This run uses the IHP SG13G2 PDK with a modified .lib file. The gates' delay, capacitance and power values were changed, so the results differ from those of the original IHP SG13G2. The other PDK files (.lef, .gds, wire RC) are unchanged.

==> src/rtl/qpsk_symbol_sampler_if.sv <==
// rtl/qpsk_symbol_sampler_if.sv - stream bundle for the symbol sampler input and output
interface qpsk_symbol_sampler_if #(
  parameter int W = 32
);
  logic [W-1:0] tdata;
  logic         tvalid;
  logic         tready;
  logic         tlast;

  modport master (output tdata, output tvalid, output tlast, input tready);
  modport slave  (input tdata, input tvalid, input tlast, output tready);
endinterface

==> src/rtl/qpsk_symbol_sampler.sv <==
// rtl/qpsk_symbol_sampler.sv - symbol-rate decimator with FWFT FIFO and packet framing
module qpsk_symbol_sampler #(
  parameter int DATA_W  = 16,
  parameter int FIFO_AW = 4,
  parameter int SPS_W   = 8,
  parameter int LEN_W   = 16
) (
  input  logic                 ce_clk,
  input  logic                 ce_rst_n,
  input  logic                 clear,
  input  logic [1:0]           cfg_mode,
  input  logic [SPS_W-1:0]     cfg_sps,
  input  logic [SPS_W-1:0]     cfg_phase,
  input  logic [LEN_W-1:0]     cfg_pkt_len,
  input  logic                 ext_strobe,
  qpsk_symbol_sampler_if.slave  s,
  qpsk_symbol_sampler_if.master m,
  output logic [15:0]          overflow_cnt,
  output logic [FIFO_AW:0]     fifo_level
);

  localparam int DEPTH = 1 << FIFO_AW;
  localparam int W     = 2 * DATA_W;

  logic [1:0]         rst_sync;
  logic               rst_n_i;
  logic [SPS_W-1:0]   cnt;
  logic [SPS_W-1:0]   sps_eff;
  logic [SPS_W-1:0]   sps_last;
  logic [SPS_W-1:0]   phase_eff;
  logic [LEN_W-1:0]   pc;
  logic               pending;
  logic [FIFO_AW-1:0] wr_ptr;
  logic [FIFO_AW-1:0] rd_ptr;
  logic [W:0]         mem [DEPTH];
  logic               is_pass;
  logic               is_count;
  logic               is_ext;
  logic               full;
  logic               empty;
  logic               rd;
  logic               wr_ok;
  logic               beat;
  logic               sel;
  logic               wr;
  logic               drop;
  logic               last_flag;
  logic               unused_tlast;

  // Input tlast carries no meaning here; framing is regenerated locally.
  assign unused_tlast = s.tlast;

  // Reset asserts asynchronously, releases two edges after ce_rst_n rises.
  always_ff @(posedge ce_clk or negedge ce_rst_n) begin
    if (!ce_rst_n) rst_sync <= 2'b00;
    else           rst_sync <= {rst_sync[0], 1'b1};
  end
  assign rst_n_i = rst_sync[1];

  assign is_pass  = (cfg_mode == 2'd0) || (cfg_mode == 2'd3);
  assign is_count = (cfg_mode == 2'd1);
  assign is_ext   = (cfg_mode == 2'd2);

  assign sps_eff   = (cfg_sps < SPS_W'(2)) ? SPS_W'(1) : cfg_sps;
  assign sps_last  = sps_eff - SPS_W'(1);
  assign phase_eff = (cfg_phase > sps_last) ? sps_last : cfg_phase;

  assign full    = (fifo_level == (FIFO_AW+1)'(DEPTH));
  assign empty   = (fifo_level == '0);
  assign m.tvalid = !empty;
  assign m.tdata  = mem[rd_ptr][W-1:0];
  assign m.tlast  = mem[rd_ptr][W];
  assign rd      = m.tvalid && m.tready;
  assign wr_ok   = !full || rd;

  // PASS backpressures through the FIFO; the real-time modes never stall the source.
  assign s.tready = rst_n_i && (is_pass ? wr_ok : 1'b1);
  assign beat     = s.tvalid && s.tready;

  // Pick which accepted beats become symbols.
  always_comb begin
    sel = 1'b0;
    if (is_pass)       sel = beat;
    else if (is_count) sel = beat && (cnt == phase_eff);
    else if (is_ext)   sel = beat && (ext_strobe || pending);
  end

  assign wr        = sel && wr_ok && !clear;
  assign drop      = sel && !wr_ok && !clear;
  // >= keeps a packet bounded if cfg_pkt_len shrinks below the running count.
  assign last_flag = (cfg_pkt_len != '0) && (pc >= cfg_pkt_len - LEN_W'(1));

  // Samples-per-symbol counter; the >= compare handles a live shrink of cfg_sps.
  always_ff @(posedge ce_clk or negedge rst_n_i) begin
    if (!rst_n_i)   cnt <= '0;
    else if (clear) cnt <= '0;
    else if (beat)  cnt <= (cnt >= sps_last) ? '0 : cnt + SPS_W'(1);
  end

  // Remember a strobe that arrived with no beat so the next beat is taken.
  always_ff @(posedge ce_clk or negedge rst_n_i) begin
    if (!rst_n_i)          pending <= 1'b0;
    else if (clear || !is_ext) pending <= 1'b0;
    else if (beat)         pending <= 1'b0;
    else if (ext_strobe)   pending <= 1'b1;
  end

  // Packet position counter, advanced only by symbols actually stored.
  always_ff @(posedge ce_clk or negedge rst_n_i) begin
    if (!rst_n_i)   pc <= '0;
    else if (clear) pc <= '0;
    else if (wr)    pc <= last_flag ? '0 : pc + LEN_W'(1);
  end

  // Ring buffer storage and pointers; a write on a full read cycle reuses the freed slot.
  always_ff @(posedge ce_clk or negedge rst_n_i) begin
    if (!rst_n_i) begin
      wr_ptr     <= '0;
      rd_ptr     <= '0;
      fifo_level <= '0;
      for (int i = 0; i < DEPTH; i++) mem[i] <= '0;
    end else if (clear) begin
      wr_ptr     <= '0;
      rd_ptr     <= '0;
      fifo_level <= '0;
    end else begin
      if (wr) begin
        mem[wr_ptr] <= {last_flag, s.tdata};
        wr_ptr      <= wr_ptr + FIFO_AW'(1);
      end
      if (rd) rd_ptr <= rd_ptr + FIFO_AW'(1);
      if (wr && !rd)      fifo_level <= fifo_level + (FIFO_AW+1)'(1);
      else if (rd && !wr) fifo_level <= fifo_level - (FIFO_AW+1)'(1);
    end
  end

  // Saturating count of selected symbols lost to a full FIFO.
  always_ff @(posedge ce_clk or negedge rst_n_i) begin
    if (!rst_n_i)                           overflow_cnt <= '0;
    else if (clear)                         overflow_cnt <= '0;
    else if (drop && overflow_cnt != 16'hFFFF) overflow_cnt <= overflow_cnt + 16'd1;
  end

endmodule

==> src/flat_wrapper.sv <==
// flat-port wrapper written by rule: the top's interface ports become plain ports
module qpsk_symbol_sampler_flat 
#(
  parameter int DATA_W  = 16,
  parameter int FIFO_AW = 4,
  parameter int SPS_W   = 8,
  parameter int LEN_W   = 16
)
  (ce_clk, ce_rst_n, clear, cfg_mode, cfg_sps, cfg_phase, cfg_pkt_len, ext_strobe, overflow_cnt, fifo_level, s_tdata, s_tvalid, s_tlast, s_tready, m_tdata, m_tvalid, m_tlast, m_tready);
  qpsk_symbol_sampler_if #(.W(32)) s_i ();
  qpsk_symbol_sampler_if #(.W(32)) m_i ();
  input  logic ce_clk;
  input  logic ce_rst_n;
  input  logic clear;
  input  logic [1:0] cfg_mode;
  input  logic [SPS_W-1:0] cfg_sps;
  input  logic [SPS_W-1:0] cfg_phase;
  input  logic [LEN_W-1:0] cfg_pkt_len;
  input  logic ext_strobe;
  output logic [15:0] overflow_cnt;
  output logic [FIFO_AW:0] fifo_level;
  input wire logic [$bits(s_i.tdata)-1:0] s_tdata;
  input wire logic [$bits(s_i.tvalid)-1:0] s_tvalid;
  input wire logic [$bits(s_i.tlast)-1:0] s_tlast;
  output wire logic [$bits(s_i.tready)-1:0] s_tready;
  output wire logic [$bits(m_i.tdata)-1:0] m_tdata;
  output wire logic [$bits(m_i.tvalid)-1:0] m_tvalid;
  output wire logic [$bits(m_i.tlast)-1:0] m_tlast;
  input wire logic [$bits(m_i.tready)-1:0] m_tready;
  assign s_i.tdata = s_tdata;
  assign s_i.tvalid = s_tvalid;
  assign s_i.tlast = s_tlast;
  assign s_tready = s_i.tready;
  assign m_tdata = m_i.tdata;
  assign m_tvalid = m_i.tvalid;
  assign m_tlast = m_i.tlast;
  assign m_i.tready = m_tready;
  qpsk_symbol_sampler #(.DATA_W(DATA_W), .FIFO_AW(FIFO_AW), .SPS_W(SPS_W), .LEN_W(LEN_W)) u_core (.ce_clk(ce_clk), .ce_rst_n(ce_rst_n), .clear(clear), .cfg_mode(cfg_mode), .cfg_sps(cfg_sps), .cfg_phase(cfg_phase), .cfg_pkt_len(cfg_pkt_len), .ext_strobe(ext_strobe), .s(s_i), .m(m_i), .overflow_cnt(overflow_cnt), .fifo_level(fifo_level));
endmodule
==> config.mk <==
export PLATFORM = ihp-sg13g2
export DESIGN_NAME = qpsk_symbol_sampler_flat
export DESIGN_NICKNAME = d
export VERILOG_FILES = /design/src/rtl/qpsk_symbol_sampler_if.sv /design/src/rtl/qpsk_symbol_sampler.sv /design/src/flat_wrapper.sv
export SDC_FILE = /design/constraint.sdc
export NUM_CORES = 1
export LEC_CHECK = 0
export ABC_AREA = 1
export BUFFER_PORTS_ARGS = -buffer_cell sg13g2_buf_2
export CAP_MARGIN = 40
export CORE_MARGIN = 30
export CORE_UTILIZATION = 55
export DETAILED_ROUTE_END_ITERATION = 16
export LIB_FILES = /design/modified/sg13g2_stdcell_typ_1p20V_25C.lib
export PLACE_DENSITY_LB_ADDON = 0.2
export SLEW_MARGIN = 20
export SYNTH_ARGS = -nofsm -noshare
export SYNTH_HDL_FRONTEND = slang
export SYNTH_SLANG_ARGS = --single-unit
==> constraint.sdc <==
create_clock -name ce_clk -period 6.5 [get_ports ce_clk]
set_input_delay 0.65 -clock ce_clk [delete_from_list [all_inputs] [get_ports ce_clk]]
set_output_delay 0.65 -clock ce_clk [all_outputs]
set_load 0.01 [all_outputs]
==> ihp-sg13g2_excerpts/config.mk <==
# Excerpt of ihp-sg13g2/config.mk
# A value set with ?= is a default, which the design's own settings replace.
export DONT_USE_CELLS += \
sg13g2_lgcp_1 \
sg13g2_sighold \
sg13g2_slgcp_1 \
sg13g2_dfrbp_2
export CORE_MARGIN ?= 17.5
export PLACE_DENSITY ?= 0.65
export MIN_ROUTING_LAYER    ?= Metal2
export MAX_ROUTING_LAYER    ?= Metal5
==> ihp-sg13g2_excerpts/tech.lef <==
# Excerpt of ihp-sg13g2/lef/sg13g2_tech.lef
LAYER Metal2
  TYPE ROUTING ;
  DIRECTION VERTICAL ;
  PITCH 0.48 ;
  WIDTH 0.20 ;
END Metal2
LAYER Metal3
  TYPE ROUTING ;
  DIRECTION HORIZONTAL ;
  PITCH 0.42 ;
  WIDTH 0.20 ;
END Metal3
LAYER Metal4
  TYPE ROUTING ;
  DIRECTION VERTICAL ;
  PITCH 0.48 ;
  WIDTH 0.20 ;
END Metal4
LAYER Metal5
  TYPE ROUTING ;
  DIRECTION HORIZONTAL ;
  PITCH 0.42 ;
  WIDTH 0.20 ;
END Metal5
# Excerpt of ihp-sg13g2/lef/sg13g2_stdcell.lef
SITE CoreSite
  CLASS CORE ;
  SIZE 0.48 BY 3.78 ;
END CoreSite
==> ihp-sg13g2_excerpts/setRC.tcl <==
# Excerpt of ihp-sg13g2/setRC.tcl
# kohm/um and pF/um, for estimates until the routed wires are extracted.
set_layer_rc -layer Metal2 -resistance 2.53519E-03 -capacitance 1.69121E-04
set_layer_rc -layer Metal3 -resistance 1.54329E-03 -capacitance 1.82832E-04
set_layer_rc -layer Metal4 -resistance 6.31424E-04 -capacitance 1.66454E-04
set_layer_rc -layer Metal5 -resistance 6.84051E-04 -capacitance 8.57431E-05
set_wire_rc -signal -resistance 2.07259E-03 -capacitance 1.73072E-04
set_wire_rc -clock -resistance 2.48603E-03 -capacitance 1.44812E-04
==> ihp-sg13g2_excerpts/modified/cells.lib <==
/* modified .lib (not the original values) */
/* An excerpt, not the whole library; the values are the modified ones that the flow read. Cells:
   for some kinds of gate, the type with the most instances after synthesis (run 1). Some cells of
   the worst setup path after synthesis (run 1) are included. Delay tables are given for some arcs
   of that path, cut to the rows and columns near its slews and loads. Where several tables fit an
   arc's edges, the slowest sets its delay; tables that set no delay on this path are left out. The
   other tables are samples, cut to their first index points. Everything else is left out. */
/* /design/modified/sg13g2_stdcell_typ_1p20V_25C.lib (modified) */
library (sg13g2_stdcell_typ_1p20V_25C) {
  delay_model : table_lookup;
  capacitive_load_unit (1,pf);
  leakage_power_unit : "1pW";
  time_unit : "1ns";
  voltage_unit : "1V";
  input_threshold_pct_fall : 50;
  input_threshold_pct_rise : 50;
  nom_voltage : 1.2;
  output_threshold_pct_fall : 50;
  output_threshold_pct_rise : 50;
  slew_lower_threshold_pct_fall : 20;
  slew_lower_threshold_pct_rise : 20;
  slew_upper_threshold_pct_fall : 80;
  slew_upper_threshold_pct_rise : 80;
  power_lut_template (POWER_7x7ds1) {
    variable_1 : input_transition_time;
    variable_2 : total_output_net_capacitance;
  }
  lu_table_template (TIMING_DELAY_7x7ds1) {
    variable_1 : input_net_transition;
    variable_2 : total_output_net_capacitance;
  }
  power_lut_template (passive_POWER_7x1ds1) {
    variable_1 : input_transition_time;
  }
  cell (sg13g2_a21oi_1) {
    area : 9.072;
    cell_leakage_power : 70.9757;
    pin (Y) {
      direction : "output";
      function : "!((A1*A2)+B1)";
      max_capacitance : 0.3;
      timing () {
        related_pin : "B1";
        timing_sense : negative_unate;
        timing_type : combinational;
        when : "(A1 * !A2)";
        cell_rise (TIMING_DELAY_7x7ds1) {
          index_1 ("0.3294, 0.6408");
          index_2 ("0.001, 0.0234");
          values ( \
            "0.0784131, 0.217781", \
            "0.100228, 0.282542" \
          );
        }
      }
    }
    pin (A1) {
      direction : "input";
      capacitance : 0.00253169;
    }
    pin (A2) {
      direction : "input";
      capacitance : 0.00256157;
    }
    pin (B1) {
      direction : "input";
      capacitance : 0.00241776;
    }
  }
  cell (sg13g2_and3_1) {
    area : 12.7008;
    cell_leakage_power : 55.7316;
    pin (X) {
      direction : "output";
      function : "(A*B*C)";
      max_capacitance : 0.3;
      timing () {
        related_pin : "A";
        timing_sense : positive_unate;
        timing_type : combinational;
        cell_rise (TIMING_DELAY_7x7ds1) {
          index_1 ("0.0186, 0.0966, 0.174");
          index_2 ("0.001, 0.0234");
          values ( \
            "0.0755163, 0.139027", \
            "0.102228, 0.166167", \
            "0.121673, 0.186902" \
          );
        }
      }
    }
    pin (A) {
      direction : "input";
      capacitance : 0.00251036;
    }
    pin (B) {
      direction : "input";
      capacitance : 0.00248927;
    }
    pin (C) {
      direction : "input";
      capacitance : 0.00249726;
    }
  }
  cell (sg13g2_buf_1) {
    area : 7.2576;
    cell_leakage_power : 75.0156;
    pin (X) {
      direction : "output";
      function : "A";
      max_capacitance : 0.3;
    }
    pin (A) {
      direction : "input";
      capacitance : 0.00210495;
    }
  }
  cell (sg13g2_buf_4) {
    area : 14.5152;
    pin (X) {
      direction : "output";
      function : "A";
      max_capacitance : 1.2;
      timing () {
        related_pin : "A";
        timing_sense : positive_unate;
        timing_type : combinational;
        cell_fall (TIMING_DELAY_7x7ds1) {
          index_1 ("0.0186, 0.0966, 0.174");
          index_2 ("0.001, 0.0936");
          values ( \
            "0.0430868, 0.0873857", \
            "0.0688931, 0.113888", \
            "0.0859222, 0.132356" \
          );
        }
      }
    }
    pin (A) {
      direction : "input";
      capacitance : 0.003443;
    }
  }
  cell (sg13g2_dfrbpq_1) {
    area : 48.9888;
    cell_leakage_power : 214.417;
    pin (Q) {
      direction : "output";
      function : "IQ";
      max_capacitance : 0.3;
      timing () {
        related_pin : "CLK";
        timing_sense : non_unate;
        timing_type : rising_edge;
        cell_rise (TIMING_DELAY_7x7ds1) {
          index_1 ("0.0186, 0.0966");
          index_2 ("0.18, 0.3");
          values ( \
            "0.49815, 0.750325", \
            "0.527114, 0.779783" \
          );
        }
      }
    }
    pin (CLK) {
      direction : "input";
      capacitance : 0.00254811;
      internal_power () {
        rise_power (passive_POWER_7x1ds1) {
          index_1 ("0.0186, 0.0966, 0.174");
          values ( \
            "0.010384, 0.0100209, 0.0100457" \
          );
        }
      }
    }
    pin (D) {
      direction : "input";
      capacitance : 0.00130605;
    }
    pin (RESET_B) {
      direction : "input";
      capacitance : 0.00467973;
    }
    ff (IQ,IQN) {
      clear : "RESET_B'";
      clocked_on : "CLK";
      next_state : "D";
    }
  }
  cell (sg13g2_inv_1) {
    area : 5.4432;
    cell_leakage_power : 23.9412;
    pin (Y) {
      direction : "output";
      function : "!(A)";
      max_capacitance : 0.3;
    }
    pin (A) {
      direction : "input";
      capacitance : 0.00255203;
    }
  }
  cell (sg13g2_inv_8) {
    area : 18.144;
    pin (Y) {
      direction : "output";
      function : "!(A)";
      max_capacitance : 2.4;
      timing () {
        related_pin : "A";
        timing_sense : negative_unate;
        timing_type : combinational;
        cell_rise (TIMING_DELAY_7x7ds1) {
          index_1 ("0.0186, 0.0966");
          index_2 ("0.001, 0.1872, 0.312");
          values ( \
            "0.0120855, 0.0626246, 0.0947792", \
            "0.0222367, 0.0939911, 0.127446" \
          );
        }
      }
    }
    pin (A) {
      direction : "input";
      capacitance : 0.0199811;
    }
  }
  cell (sg13g2_mux2_1) {
    area : 18.144;
    cell_leakage_power : 152.73;
    pin (X) {
      direction : "output";
      function : "(!S*A0)+(S*A1)";
      max_capacitance : 0.3;
      timing () {
        related_pin : "S";
        timing_sense : negative_unate;
        timing_type : combinational;
        when : "(A0 * !A1)";
        cell_rise (TIMING_DELAY_7x7ds1) {
          index_1 ("0.0186, 0.0966, 0.174");
          index_2 ("0.001, 0.0234");
          values ( \
            "0.0751153, 0.120123", \
            "0.0967609, 0.141836", \
            "0.110222, 0.15528" \
          );
        }
      }
    }
    pin (A0) {
      direction : "input";
      capacitance : 0.00294738;
    }
    pin (A1) {
      direction : "input";
      capacitance : 0.00305769;
    }
    pin (S) {
      direction : "input";
      capacitance : 0.00535333;
    }
  }
  cell (sg13g2_nand2_1) {
    area : 7.2576;
    cell_leakage_power : 48.7474;
    pin (Y) {
      direction : "output";
      function : "!(A*B)";
      max_capacitance : 0.3;
      timing () {
        related_pin : "A";
        timing_sense : negative_unate;
        timing_type : combinational;
        cell_fall (TIMING_DELAY_7x7ds1) {
          index_1 ("0.0966, 0.174");
          index_2 ("0.001, 0.0234, 0.039");
          values ( \
            "0.0449915, 0.140759, 0.19565", \
            "0.0559068, 0.171018, 0.229661" \
          );
        }
      }
      internal_power () {
        related_pin : "B";
        rise_power (POWER_7x7ds1) {
          index_1 ("0.0186, 0.0966, 0.174");
          index_2 ("0.001, 0.0234, 0.039");
          values ( \
            "0.00161125, 0.00173311, 0.00171273", \
            "0.00148524, 0.00162067, 0.00162496", \
            "0.00158133, 0.00156973, 0.00160038" \
          );
        }
      }
    }
    pin (A) {
      direction : "input";
      capacitance : 0.00239532;
    }
    pin (B) {
      direction : "input";
      capacitance : 0.00247184;
    }
  }
  cell (sg13g2_nor2_1) {
    area : 7.2576;
    cell_leakage_power : 40.6325;
    pin (Y) {
      direction : "output";
      function : "!(A+B)";
      max_capacitance : 0.3;
    }
    pin (A) {
      direction : "input";
      capacitance : 0.00316231;
    }
    pin (B) {
      direction : "input";
      capacitance : 0.00303582;
    }
  }
  cell (sg13g2_nor2_2) {
    area : 10.8864;
    pin (Y) {
      direction : "output";
      function : "!(A+B)";
      max_capacitance : 0.3;
      timing () {
        related_pin : "B";
        timing_sense : negative_unate;
        timing_type : combinational;
        cell_rise (TIMING_DELAY_7x7ds1) {
          index_1 ("0.0186, 0.0966");
          index_2 ("0.001, 0.0234");
          values ( \
            "0.0180153, 0.057604", \
            "0.0299192, 0.0772804" \
          );
        }
      }
    }
    pin (A) {
      direction : "input";
      capacitance : 0.00603545;
    }
    pin (B) {
      direction : "input";
      capacitance : 0.00582849;
    }
  }
  cell (sg13g2_o21ai_1) {
    area : 9.072;
    cell_leakage_power : 53.1888;
    pin (Y) {
      direction : "output";
      function : "!((A1+A2)*B1)";
      max_capacitance : 0.3;
      timing () {
        related_pin : "A1";
        timing_sense : negative_unate;
        timing_type : combinational;
        cell_rise (TIMING_DELAY_7x7ds1) {
          index_1 ("0.0186, 0.0966, 0.174");
          index_2 ("0.001, 0.0234");
          values ( \
            "0.0401049, 0.134176", \
            "0.057209, 0.153619", \
            "0.0683304, 0.170259" \
          );
        }
      }
      internal_power () {
        related_pin : "B1";
        rise_power (POWER_7x7ds1) {
          index_1 ("0.0186, 0.0966, 0.174");
          index_2 ("0.001, 0.0234");
          values ( \
            "0.00167436, 0.0021821", \
            "0.00152273, 0.00194875", \
            "0.00166932, 0.00180573" \
          );
        }
      }
    }
    pin (A1) {
      direction : "input";
      capacitance : 0.00310183;
    }
    pin (A2) {
      direction : "input";
      capacitance : 0.00307335;
    }
    pin (B1) {
      direction : "input";
      capacitance : 0.00295286;
    }
  }
  cell (sg13g2_or2_1) {
    area : 9.072;
    cell_leakage_power : 62.0433;
    pin (X) {
      direction : "output";
      function : "(A+B)";
      max_capacitance : 0.3;
      timing () {
        related_pin : "A";
        timing_sense : positive_unate;
        timing_type : combinational;
        cell_fall (TIMING_DELAY_7x7ds1) {
          index_1 ("0.0186, 0.0966, 0.174");
          index_2 ("0.001, 0.0234");
          values ( \
            "0.049146, 0.0834093", \
            "0.0647066, 0.0994057", \
            "0.0755753, 0.111166" \
          );
        }
      }
    }
    pin (A) {
      direction : "input";
      capacitance : 0.00222187;
    }
    pin (B) {
      direction : "input";
      capacitance : 0.00206741;
    }
  }
  cell (sg13g2_tiehi) {
    area : 7.2576;
    cell_leakage_power : 38.9043;
    pin (L_HI) {
      direction : "output";
      function : "1";
    }
  }
  cell (sg13g2_xnor2_1) {
    area : 14.5152;
    cell_leakage_power : 75.9591;
    pin (Y) {
      direction : "output";
      function : "!(A^B)";
      max_capacitance : 0.3;
      timing () {
        related_pin : "A";
        timing_sense : non_unate;
        timing_type : combinational;
        cell_rise (TIMING_DELAY_7x7ds1) {
          index_1 ("0.0186, 0.0966");
          index_2 ("0.001, 0.0234");
          values ( \
            "0.0543961, 0.186415", \
            "0.0819378, 0.218583" \
          );
        }
      }
    }
    pin (A) {
      direction : "input";
      capacitance : 0.00550935;
    }
    pin (B) {
      direction : "input";
      capacitance : 0.00498654;
    }
  }
}
The following results are with the modified .lib, not the original.
# Yosys cells after proc, flatten, opt, wreduce, memory -nomap -nowiden
# Cells that the tools add are included.
# word_totals
mem_bits_ro	0
wordCells	114
mem_bits_rw	0
latch_bits	0
register_bits	584
n_memories	0
# classes
reduce_logical	35
eq_ne	6
n_addsub	9
shift	0
multipliers	0
n_mux	30
n_bitwise	3
order_cmp	7
div	0
# ops
op	n
528-bit bitwise mux	1
33-bit binary-select mux with 4-bit select	1
33-bit demux with 4-bit select	1
33-bit 2-to-1 mux	3
16-bit 2-to-1 mux	5
8-bit 2-to-1 mux	5
16-bit by 1-bit adder with 16-bit output (second input constant)	2
16-bit greater-or-equal comparator	1
4-bit 2-to-1 mux	4
16-bit != test (second input constant)	1
16-bit nonzero test	1
16-bit by 1-bit subtractor with 16-bit output (second input constant)	1
5-bit 2-to-1 mux	3
1-bit logical AND	14
5-bit greater-or-equal comparator (second input constant)	2
4-bit inverter with 5-bit output	2
4-bit by 1-bit adder with 4-bit output (second input constant)	2
8-bit by 1-bit adder with 8-bit output (second input constant)	1
8-bit == test	1
8-bit greater-or-equal comparator	1
8-bit > comparator	1
8-bit by 2-bit less-than comparator with 1-bit output (second input constant)	1
2-bit nonzero test	4
8-bit by 1-bit subtractor with 8-bit output (second input constant)	1
other kinds (14)	31

# Longest topological paths before layout
# Gate-level depths: netlist (run 1).
# depth
depth_word	18
mapped_depth	39

# Worst setup path before layout (run 1)
# OpenSTA, ideal clock, no wires.
# synth_path
kind	register to register
start	reg u_core.rst_sync[1]
end	reg u_core.mem[164] (netlist bit)
arrival_time_ns	7.007
path_slack_ns	-0.594
stages_incl_launch_ff	17
setup_time_ns	0.087
path_buffers	5
synth_period_minus_slack_ns	7.094
path_cell_list	dfrbpq_1 > inv_1 > a21oi_1 > nand2_1 > or2_1 > buf_4 > nor2_2 > nand2_2 > buf_8 > inv_8 > nand2_2 > buf_4 > nor2_2 > nand2_2 > buf_8 > buf_16 > mux2_1
# synth_between
elab_chain_len	9
word_cells_on_any_way	10
classes_between	mux: 3; reduce/logical: 7
# synth_lines
item	line	rtl
start, declared	qpsk_symbol_sampler.sv:25	logic [1:0] rst_sync;
start signal, assigned	qpsk_symbol_sampler.sv:56	else rst_sync <= {rst_sync[0], 1'b1};
1-bit logical AND *	qpsk_symbol_sampler.sv:77	assign s.tready = rst_n_i && (is_pass ? wr_ok : 1'b1);
named net s_tready	flat_wrapper.sv:25	output wire logic [$bits(s_i.tready)-1:0] s_tready;
1-bit logical AND *	qpsk_symbol_sampler.sv:78	assign beat = s.tvalid && s.tready;
1-bit logical AND	qpsk_symbol_sampler.sv:85	else if (is_ext) sel = beat && (ext_strobe || pending);
1-bit 2-to-1 mux	qpsk_symbol_sampler.sv:85	
1-bit 2-to-1 mux	qpsk_symbol_sampler.sv:84	else if (is_count) sel = beat && (cnt == phase_eff);
1-bit 2-to-1 mux *	qpsk_symbol_sampler.sv:83	if (is_pass) sel = beat;
1-bit logical AND * (2 in series)	qpsk_symbol_sampler.sv:88	assign wr = sel && wr_ok && !clear;
2-bit AND reduction (no source line) *	n/a	
end signal, assigned by index	qpsk_symbol_sampler.sv:128	mem[wr_ptr] <= {last_flag, s.tdata};
end, declared	qpsk_symbol_sampler.sv:35	logic [W:0] mem [DEPTH];
# Mark *: on every way through the listed nets, which the timed path passes. The rest lies on a longest branch.
# A chain may end at the register's enable or synchronous reset.

# Worst setup path after layout (run 1)
# layout_path
start	in cfg_sps[2]
end	reg u_core.mem[489] (netlist bit)
# layout_between
elab_chain_len	12
# layout_lines
item	line	rtl
start, declared	flat_wrapper.sv:16	input logic [SPS_W-1:0] cfg_sps;
8-bit by 2-bit less-than comparator with 1-bit output	qpsk_symbol_sampler.sv:64	assign sps_eff = (cfg_sps < SPS_W'(2)) ? SPS_W'(1) : cfg_sps;
8-bit 2-to-1 mux *	qpsk_symbol_sampler.sv:64	
8-bit by 1-bit subtractor with 8-bit output *	qpsk_symbol_sampler.sv:65	assign sps_last = sps_eff - SPS_W'(1);
8-bit > comparator	qpsk_symbol_sampler.sv:66	assign phase_eff = (cfg_phase > sps_last) ? sps_last : cfg_phase;
8-bit 2-to-1 mux *	qpsk_symbol_sampler.sv:66	
8-bit == test *	qpsk_symbol_sampler.sv:84	
1-bit logical AND *	qpsk_symbol_sampler.sv:84	
1-bit 2-to-1 mux *	qpsk_symbol_sampler.sv:84	
1-bit 2-to-1 mux *	qpsk_symbol_sampler.sv:83	
1-bit logical AND * (2 in series)	qpsk_symbol_sampler.sv:88	
2-bit AND reduction (no source line) *	n/a	
# Mark *: on every way between the ends. The rest lies on a longest branch, timed or not.

# The excerpt's cells in the synthesized netlist (run 1)
# synth_cells_by_type
lib_cell	n	area_um2
dfrbpq_1	584	28609.5
o21ai_1	463	4200.3
nand2_1	422	3062.7
nor2_1	357	2591.0
a21oi_1	337	3057.3
inv_1	268	1458.8
buf_1	167	1212.0
mux2_1	51	925.3
buf_4	42	609.6
nor2_2	24	261.3
xnor2_1	12	174.2
or2_1	10	90.7
and3_1	2	25.4
inv_8	1	18.1
tiehi	1	7.3
types not in the excerpt (24)	497	6176.1
total	3238	52479.6

# Cell delays on the worst setup path before layout (run 1)
# OpenSTA, ideal clock, no wires.
# synth_launch
kind	register to register
launch_clk_at_ns	0.0000
# synth_path_arcs
lib_cell	arc	edges	input_transition_ns	fanout	load_cap_pF	arc_delay_ns	t_out_ns
dfrbpq_1	CLK -> Q	rise -> rise	0.0000	583	2.7315	5.8507	5.8507
inv_1	A -> Y	rise -> fall	8.3552	1	0.0024	0.2517	6.1024
a21oi_1	B1 -> Y	fall -> rise	0.4445	3	0.0149	0.1831	6.2855
nand2_1	A -> Y	rise -> fall	0.1536	3	0.0085	0.0899	6.3754
or2_1	A -> X	fall -> fall	0.0698	1	0.0033	0.0629	6.4383
buf_4	A -> X	fall -> fall	0.0155	3	0.0143	0.0484	6.4868
nor2_2	B -> Y	fall -> rise	0.0179	5	0.0159	0.0442	6.5309
nand2_2	A -> Y	rise -> fall	0.0486	1	0.0078	0.0442	6.5751
buf_8	A -> X	fall -> fall	0.0348	9	0.0427	0.0590	6.6341
inv_8	A -> Y	fall -> rise	0.0220	3	0.0099	0.0150	6.6491
nand2_2	A -> Y	rise -> fall	0.0101	1	0.0033	0.0259	6.6749
buf_4	A -> X	fall -> fall	0.0216	7	0.0394	0.0625	6.7374
nor2_2	B -> Y	fall -> rise	0.0306	2	0.0094	0.0352	6.7726
nand2_2	A -> Y	rise -> fall	0.0351	2	0.0102	0.0454	6.8180
buf_8	A -> X	fall -> fall	0.0416	10	0.0587	0.0652	6.8831
buf_16	A -> X	fall -> fall	0.0262	10	0.0276	0.0493	6.9324
mux2_1	S -> X	fall -> rise	0.0148	1	0.0013	0.0746	7.0071
# synth_path_end
arrival_time_ns	7.0071
t_required_ns	6.4129
path_slack_ns	-0.5942

The following results are with the modified .lib, not the original.
==> results of run 1 <==
-- stage by stage --
step                      total power [uW]  hold slack, ns
after floorplan                       5570           0.138
after global placement                5910           0.139
after detailed placement              5940           0.139
after CTS                             8560           0.142
after global routing                  8810           0.148
final                                 8540           0.142
-- cell families (layout without fill, tap and decap cells) --
kind of cell           Yosys count  in the layout  share of synthesized area, %
buffers and inverters          568            924                          9.02
AO/OA/AOI/OAI                  997            997                          18.8
other                            1              1                        0.0138
multiplexers                    51             51                          1.76
XOR/XNOR                        17             17                         0.470
AND/OR/NAND/NOR               1020           1020                          15.4
flip-flops                     584            584                          54.5
-- area by class of cell --
cell class | instances | area share (%)
clock buffers | 97 | 7.60
inverters | 273 | 2.61
multi-input cells | 2085 | 33.0
flip-flops and latches | 584 | 49.4
tie cells | 1 | 0.0125
repair buffers | 554 | 7.34
-- worst paths after layout --
kind                                       from              endpoint  slack [ns]  cells past startpoint
max in group asynchronous    u_core.rst_sync[1]  u_core.fifo_level[3]        4.77                     10
min reg2reg                  u_core.rst_sync[0]    u_core.rst_sync[1]        0.14                      0
min                          u_core.rst_sync[0]    u_core.rst_sync[1]        0.14                      0
max                                  cfg_sps[2]       u_core.mem[489]        3.64                     32
min in group asynchronous    u_core.rst_sync[1]       u_core.mem[242]        0.40                      1
max reg2reg                u_core.fifo_level[1]       u_core.mem[235]        4.46                     19
-- registers in the layout, indices dropped and copies added (netlist names) --
signal / cells
u_core.cnt: 8
u_core.fifo_level: 5
u_core.mem: 528
u_core.overflow_cnt: 16
u_core.pc: 16
u_core.pending: 1
u_core.rd_ptr: 4
u_core.rst_sync: 2
u_core.wr_ptr: 4
-- layer usage --
metal | vias up | wire [um]
Metal1 | 12019 | -
Metal2 | 11735 | 57400
Metal3 | 734 | 50400
Metal4 | 9 | 4970
Metal5 | - | 48
-- where the power goes --
group          total, uW  switching, uW  internal [uW]
combinational       1030            668            361
sequential          4890           69.9           4820
clock               2620           1030           1590
total               8540           1770           6770
-- synth_stat cells, types with 2 or more instances --
library cell and number:
a21o_1 38, a21oi_1 337, a221oi_1 107, a22oi_1 51, and3_1 2, buf_1 167, buf_2 45, buf_4 42
buf_8 40, dfrbpq_1 584, inv_1 268, inv_2 2, inv_4 2, mux2_1 51, nand2_1 422, nand2_2 12
nand2b_1 2, nand3_1 15, nand3b_1 10, nand4_1 2, nor2_1 357, nor2_2 24, nor2b_1 59, nor2b_2 7
nor3_1 68, nor3_2 9, nor4_1 16, o21ai_1 463, or2_1 10, or3_1 2, xnor2_1 12, xor2_1 5
==> flow_summary.ini, run 1 <==
[setup_path]
arrival_ns = 2.98
critPathRequiredTime_ns = 6.62
worstPathMaxFanout = 8
cp_top_family = simple AND/OR/NAND/NOR gates
endpoint_kind = flop
cp_slowest_cell = nor3_1
cp_common_cell = nor2_2
critPathKind = in -> reg
cp_slowest_stage_delay_ns = 0.39
critPathBufInv = 7
cp-start-kind = input port

[global_routing]
grt-ovfl-total = 0
grt_start_max_net_pins = 17
grt_pass1_wl_um = 174000
grt_use_total_pct = 10.6
top_usage_layer = Metal2
grt_antenna_before_repair = 0
use_metal4_pct = 0.331
metal3_usage_pct = 17.2
grt_pass1_vias = 24498
use_metal2_pct = 25.8

[cells_and_area]
fill_cells = 4838
fin_cells = 3594
final_nets = 3662
final_common_cell = dfrbpq_1
area_delta_synth_final_pct = 10.4
drive_gt1_share_pct = 7.93
multi_input_area_mm2 = 0.0191
seq_area_mm2 = 0.0286
antennaDiodeCount = 0
final_cell_area_mm2 = 0.0579
final_cell_mix = dfrbpq_1, o21ai_1, buf_1, nand2_1, nor2_1
fin_util_pct = 61.3

[synth]
ys_warn_count = 1
yosys.area.top_type = dfrbpq_1
ys_ff_latch = 584
synthTopCellsByArea = dfrbpq_1, o21ai_1, nand2_1
syn-num-nets = 3311
ys_types = 39
synth_cells = 3238
netlist_area_mm2 = 0.0525
synth_flop_cell = dfrbpq_1
synth-seq-area-share_pct = 54.5
avgSynthCellArea_um2 = 16.2
synth_top_area_share_pct = 54.5

[floorplan]
fp.dieArea_mm2 = 0.136
fp.dieW_um = 369
pin_count = 129
num_rows = 81
fp.coreArea_mm2 = 0.0945
start_util_pct = 55.5
tapCellCount = 0
die_h_um = 369

[clocking]
clockRootBuffer = buf_16
postCtsSetupBuffers = 0
cts.sinks = 584
clk_pin_slew_ns = 0.02
htreeDepth = 4
post_cts_resize_count = 0
clock_latency_ns = 0.21
cts_tree = done
cts_made_buffers = 90
holdBufCountCts = 0
clk_path_buf_depth = 3

[routing]
ant_nets = 0
post_drt_wl_per_cell_um = 31.4
drt-initial-drc-count = 1406
drt-total-wl_um = 113000
drt_pass1_iterations = 7
viasPerCell = 6.82
vias = 24497
route.detailed.drc = 0

[sta]
slew_headroom_pct = 80.1
setup_viol = 0
timing.setup.tns_ns = 0
drv_fanout = 1
fin_crit_sh_pct = 43.9
setup_slack_ns = 3.64
clock_skew_ns = 0.00733
hold_viol = 0
finalCriticalPeriod_ns = 2.86
final_max_slew_viol_count = 0
timing.fmax_mhz = 350
worst_slew_pin_slew_ns = 0.498
grt_setup_unrepaired = false

[run_status]
outcome = complete, but fails checks
violations = fanout limit

[place]
gp_congestion = 0.509
dpl.cell_count = 3497
pre_cts_ws_ns = 3.47
place_area_mm2 = 0.0535
io_buffer_count = 127
place_hpwl_um = 84600

[pwr]
leakage_uw = 1.65
vdd.ir_drop.worst_uv = 1980
p_per_area_mw_per_mm2 = 147

[job]
cap_violations = 0

[hold_path]
hp-class = reg -> reg
Note: power is estimated with default switching activity, not from simulation.
==> run 2: changes to the inputs <==
==> constraint.sdc (replaced) <==
create_clock -name ce_clk -period 2.57 [get_ports ce_clk]
set_input_delay 0.257 -clock ce_clk [delete_from_list [all_inputs] [get_ports ce_clk]]
set_output_delay 0.257 -clock ce_clk [all_outputs]
set_load 0.01 [all_outputs]
The following results are with the modified .lib, not the original.
==> flow_summary.ini, run 2 (synthesized netlist as in run 1, its figures left out) <==
[run_status]
outcome = complete, but fails checks
violations = fanout limit

[clocking]
clockRootBuffer = buf_16
cts.sinks = 584
postCtsSetupBuffers = 0
holdBufCountCts = 0
post_cts_resize_count = 0
cts_made_buffers = 90
clk_path_buf_depth = 3
clock_latency_ns = 0.22
htreeDepth = 4
clk_pin_slew_ns = 0.02
cts_tree = done

[floorplan]
start_util_pct = 55.5
fp.dieArea_mm2 = 0.136
fp.dieW_um = 369
pin_count = 129
die_h_um = 369
fp.coreArea_mm2 = 0.0945
tapCellCount = 0
num_rows = 81

[routing]
drt-initial-drc-count = 1555
post_drt_wl_per_cell_um = 31.0
ant_nets = 0
drt-total-wl_um = 112000
routed-wl-metal4_um = 4520
wl_metal2_um = 58600
route.detailed.drc = 0
viasPerCell = 6.75
drt_pass1_iterations = 5
route.metal3.wl_um = 49400
vias = 24456

[cells_and_area]
final_cell_area_mm2 = 0.0582
drive_gt1_share_pct = 8.53
fin_cells = 3624
regMostFlops = u_core.mem
fill_cells = 4795
final_cell_mix = dfrbpq_1, o21ai_1, buf_1, nand2_1, nor2_1
final_nets = 3692
final_common_cell = dfrbpq_1
largest_reg_flops = 528
largest_registers = u_core.mem (528), u_core.overflow_cnt (16), u_core.pc (16)
antennaDiodeCount = 0
area_delta_synth_final_pct = 10.9

[sta]
drv_fanout = 1
setup_viol = 0
timing.fmax_mhz = 481
slew_headroom_pct = 86.1
hold_viol = 0
fin_crit_sh_pct = 80.9
grt_setup_unrepaired = false
clock_skew_ns = 0.0162
worst_slew_pin_slew_ns = 0.348
final_max_slew_viol_count = 0
finalCriticalPeriod_ns = 2.08

[setup_path]
cp_top_family = simple AND/OR/NAND/NOR gates
critPathKind = in -> reg
critPathRequiredTime_ns = 2.69
cp_common_cell = nor2_2
reg2reg_from = u_core.fifo_level[3]
cp-start-kind = input port
arrival_ns = 2.20
r2r_cells = 15
r2r-end = u_core.mem[268]
r2r_setup_slack_ns = 0.90
endpoint_kind = flop
critPathBufInv = 5
worstPathMaxFanout = 8
cp_slowest_cell = nor3_2
cp_slowest_stage_delay_ns = 0.29

[pwr]
leakage_uw = 1.65
switching_share_pct = 20.5
p_seq_share_pct = 57.4
combPwrFrac_pct = 11.9
cell_internal_pwr_uw = 17100
pwr-share-clk_pct = 30.7
p_per_area_mw_per_mm2 = 370
vdd.ir_drop.worst_uv = 5050
switchingPower_uw = 4420

[hold_path]
worst_hold_path.endpoint = u_core.rst_sync[1]
hp-class = reg -> reg
hold_path_depth = 0
min_from = u_core.rst_sync[0]

[global_routing]
grt_use_total_pct = 10.5
grt_pass1_wl_um = 172000
grt_start_max_net_pins = 17
grt_antenna_before_repair = 0
grt_pass1_vias = 24274
grt-ovfl-total = 0

[place]
place_hpwl_um = 83900
io_buffer_count = 127
dpl.cell_count = 3527
gp_congestion = 0.490
place_area_mm2 = 0.0538

[job]
cap_violations = 0
==> run 2: cell types whose count changed in the layout (fill, tap and decap cells not counted) <==
cell / change
a21oi_1: -1
buf_2: +16
nand2_1: -1
buf_4: +5
a21oi_2: +1
buf_8: +1
buf_1: +8
nand2_2: +1
==> run 2: worst max-delay path by stage <==
stage	start	endpoint	slack (ns)	depth (start not counted)
global placement	cfg_sps[4]	u_core.mem[88]	0.29	31
CTS	cfg_sps[4]	u_core.mem[85]	0.54	28
detailed placement	cfg_sps[4]	u_core.mem[88]	0.25	28
floorplan	u_core.rst_sync[1]	u_core.mem[164]	-1.51	16
finish	cfg_sps[4]	u_core.mem[85]	0.49	28
global route	cfg_sps[5]	u_core.mem[85]	0.33	28
==> run 2: power by group through the flow <==
stage	clock network, uW	logic (uW)	registers (uW)
6_report	6600	2560	12400
3_3_place_gp	0	2510	12400
2_1_floorplan	0	1530	12600
5_1_grt	6950	2880	12400
3_5_place_dp	0	2560	12400
4_1_cts	6620	2590	12400
==> run 2: routing by layer <==
metal,global-route usage [%],part of all wire (%),up-vias
Metal3,16.7,44,680
Metal5,0,0,-
Metal2,26.1,52,11707
Metal4,0.248,4.0,0
Metal1,-,-,12069
==> run 2: cell type report <==
class / count / area, um^2 / area share (%)
repair buffers: 584 / 4550 / 7.82
clock buffers: 97 / 4400 / 7.56
inverters: 273 / 1510 / 2.60
flip-flops and latches: 584 / 28600 / 49.1
multi-input cells: 2085 / 19100 / 32.9
tie cells: 1 / 7.26 / 0.0125
==> run 2: metrics by stage <==
| stage | power [uW] | TNS [ns] | utilization (%) | hold slack [ns] | worst slack (ns) |
|---|---|---|---|---|---|
| finish | 21500 | 0 | 61.6 | 0.142 | 0.490 |
| global route | 22200 | 0 | 61.6 | 0.0831 | 0.335 |
| CTS | 21600 | 0 | 61.6 | 0.102 | 0.536 |
| detailed placement | 15000 | 0 | 57.0 | 0.139 | 0.249 |
| global placement | 14900 | 0 | 57.0 | 0.140 | 0.286 |
| floorplan | 14100 | -1422.93 | - | 0.138 | -1.51 |
==> run 3: changes to the inputs <==
==> constraint.sdc (replaced) <==
create_clock -name ce_clk -period 2 [get_ports ce_clk]
set_input_delay 0.2 -clock ce_clk [delete_from_list [all_inputs] [get_ports ce_clk]]
set_output_delay 0.2 -clock ce_clk [all_outputs]
set_load 0.01 [all_outputs]
The following results are with the modified .lib, not the original.
==> flow_summary.ini, run 3 (synthesized netlist as in run 1, its figures left out) <==
[run_status]
outcome = complete, but fails checks
violations = fanout limit

[cells_and_area]
largest_registers = u_core.mem (528), u_core.overflow_cnt (16), u_core.pc (16)
final_nets = 3728
fill_cells = 4697
final_common_cell = dfrbpq_1
antennaDiodeCount = 0
area_delta_synth_final_pct = 12.5
largest_reg_flops = 528
final_cell_area_mm2 = 0.0590
final_cell_mix = dfrbpq_1, o21ai_1, nand2_1, buf_1, nor2_1
regMostFlops = u_core.mem
fin_util_pct = 62.5
drive_gt1_share_pct = 10.6

[hold_path]
hp-class = in -> reg

[pwr]
p_seq_share_pct = 57.4
switchingPower_uw = 5710
leakage_uw = 1.63
vdd.ir_drop.worst_uv = 13300
switching_share_pct = 20.6
p_total_uw = 27700
combPwrFrac_pct = 12.0
p_per_area_mw_per_mm2 = 470
pwr-share-clk_pct = 30.6
cell_internal_pwr_uw = 22000

[setup_path]
arrival_ns = 1.58
endpoint_kind = primary output
critPathBufInv = 7
cp_common_cell = buf_1
cp-start-kind = flop
cp_top_family = buffers and inverters
cp_slowest_cell = dfrbpq_1
critPathKind = reg -> out
worstPathMaxFanout = 8
critPathRequiredTime_ns = 1.80
cp_slowest_stage_delay_ns = 0.20
worstPathCellList = buf_1, buf_1, buf_1, buf_1, buf_1, buf_1, o21ai_1, a21oi_1, a221oi_1, a21o_1, o21ai_1, buf_2

[clocking]
clk_pin_slew_ns = 0.02
clockRootBuffer = buf_16
cts.sinks = 584
htreeDepth = 4
cts_made_buffers = 90
cts_tree = done
holdBufCountCts = 0
clk_path_buf_depth = 3
postCtsSetupBuffers = 0
clock_latency_ns = 0.22

[global_routing]
grt_use_total_pct = 10.6
grt_start_max_net_pins = 17
grt_pass1_wl_um = 174000
grt_antenna_before_repair = 0
grt-ovfl-total = 0
grt_pass1_vias = 24587

[place]
place_area_mm2 = 0.0546
gp_congestion = 0.492
place_hpwl_um = 85300
io_buffer_count = 127

[sta]
worst_slew_pin_slew_ns = 0.276
final_max_slew_viol_count = 0
drv_fanout = 1
setup_viol = 0
grt_setup_unrepaired = false
hold_viol = 0
fin_crit_sh_pct = 89.0
timing.fmax_mhz = 562
clock_skew_ns = 0.00830
slew_headroom_pct = 89.0
finalCriticalPeriod_ns = 1.78

[floorplan]
pin_count = 129
fp.dieArea_mm2 = 0.136
die_h_um = 369
tapCellCount = 0
fp.coreArea_mm2 = 0.0945
num_rows = 81
start_util_pct = 55.5
fp.dieW_um = 369

[routing]
drt-total-wl_um = 113000
drt-initial-drc-count = 1560
vias = 24780
post_drt_wl_per_cell_um = 31.0
viasPerCell = 6.77
ant_nets = 0
drt_pass1_iterations = 5
route.detailed.drc = 0

[job]
cap_violations = 0
[run 3: changes by cell type in the layout (fill, tap and decap cells not counted)]
| cell | delta |
|---|---|
| buf_2 | +45 |
| buf_1 | -44 |
| buf_8 | +23 |
| buf_4 | +12 |
[run 3: per-layer routing]
metal	vias up	wire length, um	GRT usage, %
Metal1	12160	-	-
Metal2	11919	60200	26.9
Metal3	696	48700	16.3
Metal4	5	4330	0.239
Metal5	-	27	0
[run 3: final timing paths]
path                                      end  slack, ns  depth (start not counted)                  from
max                               m_tdata[27]       0.22                         12      u_core.rd_ptr[0]
min                           u_core.mem[354]       0.10                          3           s_tdata[24]
max reg2reg                   u_core.mem[272]       0.49                         15  u_core.fifo_level[3]
min reg2reg                u_core.rst_sync[1]       0.14                          0    u_core.rst_sync[0]
max in group asynchronous        u_core.pc[4]       0.80                          6    u_core.rst_sync[1]
min in group asynchronous  u_core.rst_sync[0]       0.11                          1              ce_rst_n
[run 3: timing repair]
action	in CTS	in global routing
endpoints found under the setup margin	0	1
endpoints found under the hold margin	0	0
resized for setup	0	1
[run 3: final cells by class]
cell class	count	area, um^2	area share, %
inverters	273	1510	2.56
clock buffers	97	4400	7.45
tie cells	1	7.26	0.0123
multi-input cells	2085	19100	32.4
repair buffers	620	5360	9.07
flip-flops and latches	584	28600	48.5
[run 3: worst min-delay path, cell delays in order]
cell	delay, ns
buf_2	0.04
nand2_1	0.03
o21ai_1	0.02
[run 3: stage by stage]
step	hold slack (ns)	cells	setup TNS, ns	setup slack [ns]
global route	0.0477	3660	0	0.0360
global placement	0.139	3563	0	0.0598
detailed placement	0.139	3563	0	0.0141
CTS	0.0338	3660	0	0.120
floorplan	0.138	3238	-2084.64	-2.08
finish	0.102	3660	0	0.219
[run 3: power groups by stage]
stage                     combinational, uW  sequential [uW]  clock (uW)
final                                  3340            15900        8480
after global placement                 3250            16000           0
after detailed placement               3330            16000           0
after CTS                              3360            15900        8510
after floorplan                        1970            16100           0
after global routing                   3740            15900        8920
